===== config.mk =====
export PLATFORM = asap7
export DESIGN_NAME = muldiv_unit_flat
export DESIGN_NICKNAME = d
export VERILOG_FILES = /design/src/rtl/muldiv_pkg.sv /design/src/rtl/muldiv_if.sv /design/src/rtl/muldiv_iter.sv /design/src/rtl/muldiv_unit.sv /design/src/flat_wrapper.sv
export SDC_FILE = /design/constraint.sdc
export NUM_CORES = 1
export LEC_CHECK = 0
export ABC_CLOCK_PERIOD_IN_PS = 790
export BUFFER_PORTS_ARGS = -buffer_cell BUFx4_ASAP7_75t_R
export CAP_MARGIN = 25
export CORE_MARGIN = 2
export CORE_UTILIZATION = 30
export CORNER = TC
export DETAILED_ROUTE_END_ITERATION = 12
export SLEW_MARGIN = 20
export SYNTH_ARGS = -nofsm -noshare
export SYNTH_HDL_FRONTEND = slang
export SYNTH_SLANG_ARGS = --single-unit
export TNS_END_PERCENT = 5

===== constraint.sdc =====
# times in ps, capacitances in fF
create_clock -name clk -period 790 [get_ports clk]
set_clock_uncertainty 20 [all_clocks]
set_input_delay 79 -clock clk [delete_from_list [all_inputs] [get_ports clk]]
set_output_delay 79 -clock clk [all_outputs]
set_load 10 [all_outputs]

===== src/rtl/muldiv_pkg.sv =====
// rtl/muldiv_pkg.sv - shared constants, funct3 codes and state type for the RV32M multiply/divide unit
package muldiv_pkg;

    localparam int XLEN  = 32;
    localparam int ITERS = 32;
    localparam int CNT_W = $clog2(ITERS);

    localparam logic [XLEN-1:0] SIGN_MIN = {1'b1, {(XLEN-1){1'b0}}};

    localparam logic [2:0] F3_MUL    = 3'b000;
    localparam logic [2:0] F3_MULH   = 3'b001;
    localparam logic [2:0] F3_MULHSU = 3'b010;
    localparam logic [2:0] F3_MULHU  = 3'b011;
    localparam logic [2:0] F3_DIV    = 3'b100;
    localparam logic [2:0] F3_DIVU   = 3'b101;
    localparam logic [2:0] F3_REM    = 3'b110;
    localparam logic [2:0] F3_REMU   = 3'b111;

    typedef enum logic [1:0] {
        IDLE = 2'd0,
        CALC = 2'd1,
        FIX  = 2'd2,
        DONE = 2'd3
    } state_t;

endpackage


===== src/rtl/muldiv_if.sv =====
// rtl/muldiv_if.sv - core-side operand/result bundle for the multiply/divide unit
interface muldiv_if;
    import muldiv_pkg::*;

    logic            start;
    logic [31:0]     inst;
    logic [XLEN-1:0] DataA;
    logic [XLEN-1:0] DataB;
    logic [XLEN-1:0] result;
    logic            done;
    logic            stall;

    modport master (output start, inst, DataA, DataB, input result, done, stall);
    modport slave  (input start, inst, DataA, DataB, output result, done, stall);

endinterface


===== src/rtl/muldiv_iter.sv =====
// rtl/muldiv_iter.sv - one combinational shift-add or restoring-subtract step
module muldiv_iter
    import muldiv_pkg::*;
(
    input  logic            is_div,
    input  logic [XLEN-1:0] hi,
    input  logic [XLEN-1:0] lo,
    input  logic [XLEN-1:0] opnd,
    output logic [XLEN-1:0] hi_nxt,
    output logic [XLEN-1:0] lo_nxt
);

    logic [XLEN:0]   mul_sum;
    logic [XLEN:0]   rem_shift;
    logic [XLEN+1:0] rem_diff;
    logic            rem_ge;

    // Multiply: {hi,lo} holds product-high and the remaining multiplier bits.
    // Divide: hi is the partial remainder, lo shifts dividend out and quotient in.
    always_comb begin
        mul_sum   = {1'b0, hi} + (lo[0] ? {1'b0, opnd} : {(XLEN+1){1'b0}});
        rem_shift = {hi, lo[XLEN-1]};
        rem_diff  = {1'b0, rem_shift} - {2'b00, opnd};
        rem_ge    = ~rem_diff[XLEN+1];
        if (is_div) begin
            hi_nxt = rem_ge ? rem_diff[XLEN-1:0] : rem_shift[XLEN-1:0];
            lo_nxt = {lo[XLEN-2:0], rem_ge};
        end else begin
            hi_nxt = mul_sum[XLEN:1];
            lo_nxt = {mul_sum[0], lo[XLEN-1:1]};
        end
    end

    // The remainder stays below the divisor, so these top bits never carry information.
    wire unused_bits = ^{rem_diff[XLEN], rem_shift[XLEN]};

endmodule


===== src/rtl/muldiv_unit.sv =====
// rtl/muldiv_unit.sv - iterative RV32M multiply/divide unit with stall/done handshake
module muldiv_unit
    import muldiv_pkg::*;
(
    input  logic    clk,
    input  logic    rst,
    muldiv_if.slave bus
);

    state_t            state, state_nxt;
    logic [2:0]        f3_q;
    logic              sign_a_q, sign_b_q;
    logic [XLEN-1:0]   opnd_q, hi_q, lo_q, result_q;
    logic [CNT_W-1:0]  cnt_q;
    logic [XLEN-1:0]   hi_nxt, lo_nxt;

    logic [2:0]        f3_in;
    logic              a_signed, b_signed, sa_in, sb_in;
    logic              div_zero, div_ovf, special;
    logic [XLEN-1:0]   abs_a, abs_b, special_res;
    logic [2*XLEN-1:0] prod, prod_fix;
    logic [XLEN-1:0]   fix_res;

    assign f3_in = bus.inst[14:12];
    wire unused_inst = ^{bus.inst[31:15], bus.inst[11:0]};

    muldiv_iter u_iter (
        .is_div (f3_q[2]),
        .hi     (hi_q),
        .lo     (lo_q),
        .opnd   (opnd_q),
        .hi_nxt (hi_nxt),
        .lo_nxt (lo_nxt)
    );

    // Decode the incoming operands: signedness, magnitudes and the one-cycle special cases.
    always_comb begin
        a_signed = (f3_in == F3_MULH) || (f3_in == F3_MULHSU) ||
                   (f3_in == F3_DIV)  || (f3_in == F3_REM);
        b_signed = (f3_in == F3_MULH) || (f3_in == F3_DIV) || (f3_in == F3_REM);
        sa_in    = a_signed && bus.DataA[XLEN-1];
        sb_in    = b_signed && bus.DataB[XLEN-1];
        abs_a    = sa_in ? -bus.DataA : bus.DataA;
        abs_b    = sb_in ? -bus.DataB : bus.DataB;
        div_zero = f3_in[2] && (bus.DataB == '0);
        div_ovf  = f3_in[2] && b_signed && (bus.DataA == SIGN_MIN) && (bus.DataB == '1);
        special  = div_zero || div_ovf;
        if (div_zero) begin
            special_res = f3_in[1] ? bus.DataA : '1;
        end else begin
            special_res = f3_in[1] ? '0 : SIGN_MIN;
        end
    end

    // Sign correction and result selection applied in FIX.
    always_comb begin
        prod     = {hi_q, lo_q};
        prod_fix = (sign_a_q ^ sign_b_q) ? -prod : prod;
        case (f3_q)
            F3_MUL:                       fix_res = prod_fix[XLEN-1:0];
            F3_MULH, F3_MULHSU, F3_MULHU: fix_res = prod_fix[2*XLEN-1:XLEN];
            F3_DIV, F3_DIVU:              fix_res = (sign_a_q ^ sign_b_q) ? -lo_q : lo_q;
            default:                      fix_res = sign_a_q ? -hi_q : hi_q;
        endcase
    end

    // State register.
    always_ff @(posedge clk or posedge rst) begin
        if (rst) begin
            state <= IDLE;
        end else begin
            state <= state_nxt;
        end
    end

    // Next-state logic; start only matters in IDLE.
    always_comb begin
        state_nxt = state;
        case (state)
            IDLE: if (bus.start) state_nxt = special ? DONE : CALC;
            CALC: if (cnt_q == CNT_W'(ITERS - 1)) state_nxt = FIX;
            FIX:  state_nxt = DONE;
            DONE: state_nxt = IDLE;
            default: state_nxt = IDLE;
        endcase
    end

    // Operand latch, iteration datapath and the output register.
    always_ff @(posedge clk or posedge rst) begin
        if (rst) begin
            f3_q     <= '0;
            sign_a_q <= 1'b0;
            sign_b_q <= 1'b0;
            opnd_q   <= '0;
            hi_q     <= '0;
            lo_q     <= '0;
            cnt_q    <= '0;
            result_q <= '0;
        end else begin
            case (state)
                IDLE: begin
                    if (bus.start) begin
                        f3_q     <= f3_in;
                        sign_a_q <= sa_in;
                        sign_b_q <= sb_in;
                        opnd_q   <= f3_in[2] ? abs_b : abs_a;
                        hi_q     <= '0;
                        lo_q     <= f3_in[2] ? abs_a : abs_b;
                        cnt_q    <= '0;
                        if (special) result_q <= special_res;
                    end
                end
                CALC: begin
                    hi_q  <= hi_nxt;
                    lo_q  <= lo_nxt;
                    cnt_q <= cnt_q + 1'b1;
                end
                FIX: result_q <= fix_res;
                default: ;
            endcase
        end
    end

    assign bus.result = result_q;
    assign bus.done   = (state == DONE);
    // Held low during reset so an aborted instruction releases the core at once.
    assign bus.stall  = ~rst & (((state == IDLE) & bus.start) | (state == CALC) | (state == FIX));

endmodule


===== src/flat_wrapper.sv =====
// flat-port wrapper written by rule: the top's interface ports become plain ports
module muldiv_unit_flat import muldiv_pkg::*;
  (clk, rst, bus_start, bus_inst, bus_DataA, bus_DataB, bus_result, bus_done, bus_stall);
  muldiv_if bus_i ();
  input  logic clk;
  input  logic rst;
  input wire logic [$bits(bus_i.start)-1:0] bus_start;
  input wire logic [$bits(bus_i.inst)-1:0] bus_inst;
  input wire logic [$bits(bus_i.DataA)-1:0] bus_DataA;
  input wire logic [$bits(bus_i.DataB)-1:0] bus_DataB;
  output wire logic [$bits(bus_i.result)-1:0] bus_result;
  output wire logic [$bits(bus_i.done)-1:0] bus_done;
  output wire logic [$bits(bus_i.stall)-1:0] bus_stall;
  assign bus_i.start = bus_start;
  assign bus_i.inst = bus_inst;
  assign bus_i.DataA = bus_DataA;
  assign bus_i.DataB = bus_DataB;
  assign bus_result = bus_i.result;
  assign bus_done = bus_i.done;
  assign bus_stall = bus_i.stall;
  muldiv_unit u_core (.clk(clk), .rst(rst), .bus(bus_i));
endmodule

# --- Word-level counts from Yosys, hierarchy flattened ---
# Index checks and enable logic that the tools add are counted.
word_totals:
  output_inout_bits: 34
  wordCells: 93
  regBits: 140
classes:
  n_eq_ne: 18
  bitwise: 7
  muxes: 28
  n_addsub: 8
  reduce_logical: 23
ops:
  columns: ["op", "count"]
  rows:
  - ["two-way mux 32 bit", 17]
  - ["one-hot mux 32 bit (2 select lines)", 3]
  - ["negation 32 bit", 4]
  - ["one-hot mux 32 bit (3 select lines)", 1]
  - ["equality test 32 bit, second input constant", 2]
  - ["two-way mux 64 bit", 1]
  - ["negation 64 bit", 1]
  - ["subtractor 33 x 32 -> 34 bit", 1]
  - ["adder 32 x 33 -> 33 bit", 1]
  - ["logical NOT 32 bit", 1]
  - ["equality test 3 bit, second input constant", 4]
  - ["one-hot mux 5 bit (2 select lines)", 1]
  - ["equality test 3 x 2 -> 1 bit, second input constant", 3]
  - ["one-hot mux 2 bit (4 select lines)", 1]
  - ["equality test 3 x 1 -> 1 bit, second input constant", 2]
  - ["logical AND 1 bit", 6]
  - ["logical OR 1 bit", 6]
  - ["two-way mux 2 bit", 3]
  - ["AND reduction 2 bit", 3]
  - ["adder 5 x 1 -> 5 bit, second input constant", 1]
  - ["equality test 5 bit, second input constant", 1]
  - ["two-way mux 5 bit", 1]
  - ["equality test 2 bit, second input constant", 2]
  - ["inequality test 2 x 1 -> 1 bit, second input constant", 2]
  - ["other kinds (12)", 16]

# --- Depth between registers and ports, before layout ---
# Gate-level depths: netlist (run 1).
depth:
  depth_word: 10
  mapped_depth: 17
  ltp_nobuf: 13

# --- Cells and area by module ---
# Synthesis (run 1) repeated with hierarchy kept, for this count alone.
unflattened:
  cells_unflattened: 2352
  area_unflattened_um2: 282.006
modules_own_cells:
  columns: ["module", "cells_per_inst", "area_per_inst_um2", "n_inst"]
  rows:
  - ["muldiv_unit", 1416, 181.681, 1]
  - ["muldiv_iter", 936, 100.325, 1]

# --- Worst setup path before layout (run 1) ---
# No wires, ideal clock.
synth_timing:
  path_kind: "register -> register"
  from: "register u_core.lo_q[0]"
  to: "register u_core.hi_q[29]"
  synth_period_minus_slack_ps: 676.6
  path_slack_ps: 113.4
  arrival_ps: 636.4
  path_stages_with_launch: 18
  required_time_ps: 749.8
  setup_time_ps: 20.2
  path_cell_list: "DFFASRHQNx1 -> BUFx2 -> BUFx2 -> BUFx2 -> BUFx2 -> BUFx3 -> BUFx2 -> OR2x2 -> FAx1 -> OA211x2 -> AO211x2 -> AO32x1 -> AO222x2 -> AO21x1 -> AO31x2 -> AO221x1 -> XOR2x2 -> AO222x2"
synth_via:
  elab_chain_cells: 4
synth_rtl:
  columns: ["item", "line_no", "rtl"]
  rows:
  - ["from (decl)", "muldiv_unit.sv:13", "logic [XLEN-1:0] opnd_q, hi_q, lo_q, result_q;"]
  - ["from (signal assigned)", "muldiv_unit.sv:108", "lo_q <= f3_in[2] ? abs_a : abs_b;"]
  - ["from (signal assigned)", "muldiv_unit.sv:115", "lo_q <= lo_nxt;"]
  - ["two-way mux 32 bit", "muldiv_iter.sv:21", "mul_sum = {1'b0, hi} + (lo[0] ? {1'b0, opnd} : {(XLEN+1){1'b0}});"]
  - ["adder 32 x 33 -> 33 bit", "muldiv_iter.sv:21", null]
  - ["two-way mux 32 bit", "muldiv_iter.sv:25", "if (is_div) begin"]
  - ["one-hot mux 32 bit (2 select lines)", "muldiv_unit.sv:100", "case (state)"]
  - ["to (signal assigned)", "muldiv_unit.sv:114", "hi_q <= hi_nxt;"]
  - ["to (decl)", "muldiv_unit.sv:13", null]
# Every way passes these cells.
# A chain may end at the register's enable or synchronous reset.

# --- Final worst setup path (run 1) ---
layout_timing:
  from: "register u_core.hi_q[1]"
  to: "register u_core.hi_q[26]"
layout_via:
  elab_chain_cells: 4
  elab_cells_between_ends: 5
layout_rtl:
  columns: ["item", "line_no", "rtl"]
  rows:
  - ["subtractor 33 x 32 -> 34 bit", "muldiv_iter.sv:23", "rem_diff = {1'b0, rem_shift} - {2'b00, opnd};"]
  - ["two-way mux 32 bit", "muldiv_iter.sv:26", "hi_nxt = rem_ge ? rem_diff[XLEN-1:0] : rem_shift[XLEN-1:0];"]
  - ["two-way mux 32 bit (*)", "muldiv_iter.sv:25", null]
  - ["one-hot mux 32 bit (2 select lines) (*)", "muldiv_unit.sv:100", null]
# Every way passes the cells marked *; elsewhere a longest branch is shown, timed or not.

==> results of run 1 <==
## synth_stat cells (26+ instances only)
cell type | instances | area [um^2]
OR2x2 | 35 | 3.062
XOR2x2 | 55 | 8.821
BUFx2 | 175 | 12.76
MAJx2 | 26 | 3.412
AND4x1 | 41 | 4.184
OA211x2 | 90 | 10.50
AO221x1 | 29 | 4.228
AOI21x1 | 63 | 7.348
AO21x1 | 258 | 22.57
NAND2x1 | 115 | 10.06
OA21x2 | 125 | 12.76
AND2x2 | 175 | 15.31
XNOR2x2 | 218 | 34.96
OAI21x1 | 45 | 5.249
AND3x1 | 87 | 7.611
DFFASRHQNx1 | 140 | 53.07
INVx1 | 150 | 6.561
OR3x1 | 72 | 6.299
NOR2x1 | 100 | 8.748
AO32x1 | 47 | 5.482
## layer usage
metal | wire length, um | share of wire [%]
M7 | 0 | 0
M6 | 4 | 0.050
M4 | 792 | 9.9
M2 | 2941 | 37
M5 | 333 | 4.1
M3 | 3954 | 49
## kinds of logic after synthesis
kind of cell	share of synthesized area, %
and+or+nand+nor	23.12
AOI/OAI and AO/OA	31.90
xor gates and xnor gates	16.32
buffers and inverters	7.430
DFF	19.78
adders and majority gates	1.424
other	0.01631
## power by group
group	leakage [nW]	internal, mW	switching, mW
clock	10.7	0.164	0.115
sequential	24.8	0.372	0.221
combinational	181	1.42	1.31
## worst reg2reg max path, stage by stage, from the launching register on
cell and delay, ps:
DFFASRHQNx1 106, INVx1 55, AOI22x1 24, AO221x1 48, AOI21x1 29, OA211x2 45, OA211x2 55, NOR2x1 95
OR3x1 69, XNOR2x2 30, AO221x1 27
## worst paths after layout
kind | startpoint | to | slack, ps | cells past startpoint
hold reg to reg | u_core.bus.result[27]$_DFFE_PP0P_ | u_core.bus.result[27]$_DFFE_PP0P_ | 38 | 1
max in group asynchronous | rst | u_core.opnd_q[8]$_DFFE_PP0P_ | 532 | 6
setup reg to reg | u_core.hi_q[1]$_DFFE_PP0P_ | u_core.hi_q[26]$_DFFE_PP0P_ | 166 | 10
hold / removal | rst | u_core.cnt_q[1]$_DFFE_PP0P_ | 9 | 3
min in group clk | bus_inst[12] | u_core.f3_q[0]$_DFFE_PP0P_ | 14 | 2
setup / recovery | u_core.hi_q[1]$_DFFE_PP0P_ | u_core.hi_q[26]$_DFFE_PP0P_ | 166 | 10
## registers in the layout, summed over array words and instances (netlist names)
register and cells:
u_core.bus.result 32, u_core.hi_q 32, u_core.lo_q 32, u_core.opnd_q 32, u_core.cnt_q 5, u_core.f3_q 3
u_core.state 2, u_core.sign_a_q 1, u_core.sign_b_q 1
## per-stage QoR
stage          hold slack, ps  cell area [um^2]  cells
2_1_floorplan           36.03             274.3   2352
3_3_place_gp            37.99             282.0   2576
3_5_place_dp            38.22             282.0   2576
4_1_cts                 7.878             289.5   2609
5_1_grt                 6.763             290.3   2611
6_report                9.024             290.3   2611
## final cells by class
type,instances,area [um^2]
fillers,4163,595.0
multi-input cells,1741,195.2
flip-flops and latches,140,53.07
repair buffers,132,13.73
well taps,276,8.048
inverters,150,6.634
tie cells,140,6.124
clock buffers,20,5.788
clock inverters,12,1.677
==> results.ini, run 1 <==
[status]
status=complete, no violations

[sta]
setup_viol=0
fmax_mhz=1603
fin_crit_ps=624.0
setup_slack_ps=166.0
tns_ps=0
hold_viol=0
min_period_over_period_pct=78.99
finalMaxSlewViolations=0
max_slew_margin_pct=34.34
rsz0062_at_grt=no
worst_pin_slew_ps=210.1

[grt]
grt_first_pass_wirelength_mm=11.63
gr-usage-m3_pct=16.48
gr-usage-m4_pct=1.608
grt_max_degree=101
overflow=0
track_usage_pct=8.099
busiest_layer=M2
grtUsagem2_pct=18.59
grt_pass1_vias=19350

[routing]
num_vias=22550
wl_mm=8.026
drc=0
ant_nets=0
vias_per_cell=8.635
wire_per_inst_um=3.074
first_iter_violations=689
firstDrtPassIters=4

[hold_path]
min-delay-path-class=in2async

[logic_synthesis]
synthArstFlopShare_pct=100.0
syn_area_um2=268.3
yosysWarnings=1
syn_inst=2213
ys_ff_latch=140
synth_ff_type=DFFASRHQNx1
yosysUniqueCellTypes=44
seq_area_frac_synth_pct=19.78
synth_area_per_cell_um2=0.1212

[critical_path]
start_kind=register
arrival_ps=669
critical_path.max_stage_delay_ps=106
end_kind=register
crit_chain=INVx1 -> AOI22x1 -> AO221x1 -> AOI21x1 -> OA211x2 -> OA211x2 -> NOR2x1 -> OR3x1 -> XNOR2x2 -> AO221x1
critPathRequiredTime_ps=835
cp_max_fo=18
cp_slowest_cell=DFFASRHQNx1
critPathKind=reg2reg
critPathTopFamily=compound AO/OA/AOI/OAI gates
cp_num_buf_inv=1

[power_and_ir_drop]
finalPower_mw=3.602
leakage_nw=216.0
vdd_drop_max_mv=3.161
p_per_area_mw_per_mm2=12410

[clock_tree]
clk_root_buffer_cell=BUFx8
cts.sinks=140
numCtsBuffers=17
cts.repair.resized=0
cts.path.max_buffers=2
cts_htree_levels=4
clkSlewWorstSetupHoldPaths_ps=15
ctsHoldBuffers=1
cts_tree=built
clock_latency_ps=90
post_cts.repair.setup_buffers=0

[die]
num_io_pins=133
die_y_um=33.90
coreArea_um2=885.3
fp-row-count=110
start_util_pct=30.30
die-area_mm2=0.001149
die_w_um=33.90

[place]
port_buffers=103
gp_congestion=0.6090
dp_slack_ps=133.2
dp_hpwl_mm=6.232

[cells_and_area]
final_common_cell=AO21x1
final_cell_mix=257 x AO21x1, 218 x XNOR2x2, 175 x AND2x2
nets=2423
insertedDiodeCount=0
post-route-util_pct=32.79
area_growth_pct=8.218
drive_above_1_share_pct=40.43

[job]
maxCapViolations=0

Power figures use the tool's default switching activity.
==> inputs of run 2 (changes only) <==
--- a/config.mk
+++ b/config.mk
@@ -5,7 +5,7 @@
 export SDC_FILE = /design/constraint.sdc
 export NUM_CORES = 1
 export LEC_CHECK = 0
-export ABC_CLOCK_PERIOD_IN_PS = 790
+export ABC_CLOCK_PERIOD_IN_PS = 569
 export BUFFER_PORTS_ARGS = -buffer_cell BUFx4_ASAP7_75t_R
 export CAP_MARGIN = 25
 export CORE_MARGIN = 2
==> constraint.sdc (replaced) <==
# times in ps, capacitances in fF
create_clock -name clk -period 569 [get_ports clk]
set_clock_uncertainty 20 [all_clocks]
set_input_delay 56.9 -clock clk [delete_from_list [all_inputs] [get_ports clk]]
set_output_delay 56.9 -clock clk [all_outputs]
set_load 10 [all_outputs]
==> results.ini, run 2 (same netlist as run 1, synthesis figures left out) <==
[power_and_ir_drop]
p_per_area_mw_per_mm2=17180
vdd_drop_max_mv=4.715
finalPower_mw=5.083
leakage_nw=223.7

[cells_and_area]
area_growth_pct=10.26
multi_input_area_um2=195.2
drive_above_1_share_pct=42.11
regArea_um2=53.07
nets=2489
final_cell_count_no_fill=2677
final_cell_mix=256 x AO21x1, 218 x XNOR2x2, 175 x AND2x2
nFillCells=4178
post-route-util_pct=33.41
insertedDiodeCount=0
final_common_cell=AO21x1

[die]
fp-row-count=110
die_y_um=33.90
coreArea_um2=885.3
die_w_um=33.90
die-area_mm2=0.001149
start_util_pct=30.30
num_io_pins=133

[clock_tree]
cts_tree=built
cts_htree_levels=4
clk_root_buffer_cell=BUFx8
clock_latency_ps=89
numCtsBuffers=17
cts.sinks=140
cts.repair.resized=0
clkSlewWorstSetupHoldPaths_ps=14
cts.path.max_buffers=2

[critical_path]
r2r_end=u_core.hi_q[23]$_DFFE_PP0P_
r2r_slack_ps=12
r2r_cells=11
end_kind=register
crit_end=u_core.hi_q[23]$_DFFE_PP0P_
reg2reg_from=u_core.lo_q[0]$_DFFE_PP0P_
critPathKind=reg2reg
cp_max_fo=56
crit_start=u_core.lo_q[0]$_DFFE_PP0P_
arrival_ps=610
critPathRequiredTime_ps=622
start_kind=register

[routing]
vias_per_cell=8.489
wl_mm=8.100
num_vias=22720
wire_per_inst_um=3.026
drc=0
ant_nets=0
firstDrtPassIters=6
first_iter_violations=538

[grt]
grt_first_pass_wirelength_mm=11.78
overflow=0
grt_pass1_vias=19680
grt_max_degree=70
track_usage_pct=8.224

[sta]
max_slew_margin_pct=32.14
fin_crit_ps=557.3
min_period_over_period_pct=97.95
worst_pin_slew_ps=217.2
fmax_mhz=1794
hold_viol=0
tns_ps=0
rsz0062_at_grt=no
finalMaxSlewViolations=0
setup_viol=0
hold_ws_ps=7.883

[place]
dp_hpwl_mm=6.361
gp_congestion=0.6213
port_buffers=103
dp_cells=2638

[hold_path]
min-delay-path-class=in2reg

[status]
status=complete, no violations

[job]
maxCapViolations=0

-- run 2: changes by cell type in the layout (fill, tap and decap cells not counted), sizes merged --
cell	previous run	this run
INV	160	161
BUF	152	217
-- run 2: worst min path at each step --
stage	cells after the start	startpoint	to
global placement	1	u_core.bus.result[19]$_DFFE_PP0P_	u_core.bus.result[19]$_DFFE_PP0P_
CTS	4	bus_DataA[24]	u_core.bus.result[24]$_DFFE_PP0P_
detailed placement	1	u_core.bus.result[27]$_DFFE_PP0P_	u_core.bus.result[27]$_DFFE_PP0P_
finish	5	bus_DataB[11]	u_core.lo_q[11]$_DFFE_PP0P_
floorplan	1	u_core.bus.result[0]$_DFFE_PP0P_	u_core.bus.result[0]$_DFFE_PP0P_
global route	4	bus_DataB[0]	u_core.opnd_q[0]$_DFFE_PP0P_
-- run 2: metal layers --
metal | wire (um) | track usage [%]
M7 | 0 | 0
M6 | 0 | 0
M5 | 321 | 2.603
M4 | 755 | 1.612
M3 | 4066 | 17.02
M2 | 2957 | 18.58
-- run 2: cell type report --
cell class / count / share of cell area [%]
tie cells: 140 / 2.070
repair buffers: 198 / 6.546
clock buffers: 19 / 1.878
inverters: 150 / 2.243
well taps: 276 / 2.721
clock inverters: 13 / 0.5915
multi-input cells: 1741 / 66.01
flip-flops and latches: 140 / 17.94
-- run 2: power by group --
part	switching, mW	internal (mW)
Combinational	1.89	2.04
Clock	0.161	0.220
Sequential	0.253	0.516
Total	2.31	2.78
-- run 2: critical path, cell delays in order (launching register included) --
cell	delay (ps)
DFFASRHQNx1	76
BUFx10	41
NOR2x1	37
XNOR2x2	45
OR3x1	31
NAND2x1	28
AND2x2	31
AOI221x1	30
OA31x2	48
OA21x2	30
XNOR2x2	27
AO222x2	41
-- run 2: metrics by stage --
step	setup WS, ps	cell area [um^2]
2_1_floorplan	-0.1719	275.4
5_1_grt	5.710	295.8
3_5_place_dp	12.85	288.0
6_report	11.65	295.8
4_1_cts	24.47	295.8
3_3_place_gp	20.88	287.8
-- run 2: what timing repair did --
item | CTS | global route
endpoints found under the hold margin | 59 | 0
setup buffers | 0 | 0
setup endpoints to repair | 0 | 0
hold buffers | 7 | 0
==> inputs of run 3 (changes only) <==
--- a/config.mk
+++ b/config.mk
@@ -9,9 +9,10 @@
 export BUFFER_PORTS_ARGS = -buffer_cell BUFx4_ASAP7_75t_R
 export CAP_MARGIN = 25
 export CORE_MARGIN = 2
-export CORE_UTILIZATION = 30
+export CORE_UTILIZATION = 57
 export CORNER = TC
 export DETAILED_ROUTE_END_ITERATION = 12
+export PLACE_DENSITY = 0.81
 export SLEW_MARGIN = 20
 export SYNTH_ARGS = -nofsm -noshare
 export SYNTH_HDL_FRONTEND = slang
==> results.ini, run 3 (same netlist as run 1, synthesis figures left out) <==
[status]
status=complete, no violations

[die]
die_w_um=25.69
num_io_pins=133
die-area_um2=660.1
coreArea_um2=460.7
die_y_um=25.69
fp-row-count=79
start_util_pct=58.22

[power_and_ir_drop]
vdd_drop_max_mv=9.324
p_per_area_mw_per_mm2=17350
leakage_nw=223.7

[clock_tree]
cts.repair.resized=0
clock_latency_ps=83
clkSlewWorstSetupHoldPaths_ps=13
cts_tree=built
cts_htree_levels=4
clk_root_buffer_cell=BUFx8
ctsHoldBuffers=3
numCtsBuffers=17
post_cts.repair.setup_buffers=0
cts.sinks=140
cts.path.max_buffers=2

[routing]
wl_mm=7.504
num_vias=22820
first_iter_violations=667
wire_per_inst_um=2.935
ant_nets=0
firstDrtPassIters=7
vias_per_cell=8.926
drc=0

[cells_and_area]
drive_above_1_share_pct=42.06
post-route-util_pct=63.36
final_cell_count_no_fill=2557
insertedDiodeCount=0
final_cell_mix=256 x AO21x1, 218 x XNOR2x2, 175 x AND2x2
final_common_cell=AO21x1
area_growth_pct=8.816
nets=2487

[grt]
overflow=0
grt_first_pass_wirelength_mm=11.09
track_usage_pct=13.01
grt_max_degree=79
grt_pass1_vias=19780

[sta]
setup_viol=0
fmax_mhz=1841
fin_crit_ps=543.2
hold_ws_ps=8.699
min_period_over_period_pct=95.47
tns_ps=0
rsz0062_at_grt=no
worst_pin_slew_ps=233.7
max_slew_margin_pct=26.97
hold_viol=0
finalMaxSlewViolations=0

[critical_path]
critPathRequiredTime_ps=606
r2r_cells=10
start_kind=register
end_kind=register
cp_max_fo=24
critPathKind=reg2reg
arrival_ps=580

[place]
dp_cells=2518
dp_hpwl_mm=5.797
port_buffers=103
gp_congestion=0.6397

[hold_path]
min-delay-path-class=in2reg
hold_path_depth=4

[job]
maxCapViolations=0

run 3: area by class of cell:
class	count	area [um^2]
fillers	2332	168.8
repair buffers	196	19.33
well taps	158	4.607
inverters	150	6.634
tie cells	140	6.124
clock buffers	21	5.861
clock inverters	11	1.035
multi-input cells	1741	195.2
flip-flops and latches	140	53.07
run 3: metal layers:
metal | vias up | GRT usage (%) | wire length, um
M7 | - | 0 | 0
M3 | 2120 | 26.67 | 3699
M1 | 8084 | - | -
M2 | 12380 | 29.21 | 2358
M5 | 2 | 3.536 | 301
M6 | 0 | 0 | 0
M4 | 240 | 3.791 | 1144
run 3: per-stage QoR:
step           area [um^2]  setup slack (ps)  power (mW)
2_1_floorplan        275.4           -0.1719       4.147
3_3_place_gp         283.7             10.05       4.572
3_5_place_dp         283.9             3.594       4.618
4_1_cts              291.0             27.58       5.005
5_1_grt              291.9             19.21       5.189
6_report             291.9             25.76       5.066
run 3: final timing paths:
kind                                                        from                               end  slack, ps
worst max-delay path                 u_core.hi_q[11]$_DFFE_PP0P_       u_core.hi_q[31]$_DFFE_PP0P_         26
worst min-delay path                                bus_DataB[0]      u_core.opnd_q[0]$_DFFE_PP0P_          9
worst max register to register       u_core.hi_q[11]$_DFFE_PP0P_       u_core.hi_q[31]$_DFFE_PP0P_         26
worst min register to register  u_core.bus.result[5]$_DFFE_PP0P_  u_core.bus.result[5]$_DFFE_PP0P_         38
max in group asynchronous                                    rst      u_core.opnd_q[5]$_DFFE_PP0P_        336
min in group asynchronous                                    rst     u_core.opnd_q[28]$_DFFE_PP0P_         16
run 3: power by group:
group	leakage [nW]	switching [mW]	internal, mW
registers	24.8	0.246	0.516
logic	189	1.89	2.03
clock network	10.4	0.152	0.227
total	224	2.29	2.78
run 3: worst max-delay path, stage by stage (launching register included):
cell         delay [ps]
DFFASRHQNx1          95
XNOR2x2              54
AND2x2               26
AND3x1               19
OR4x1                41
OA211x2              44
OA211x2              42
OR2x2                63
AND5x1               45
OR4x1                48
OAI22x1              18
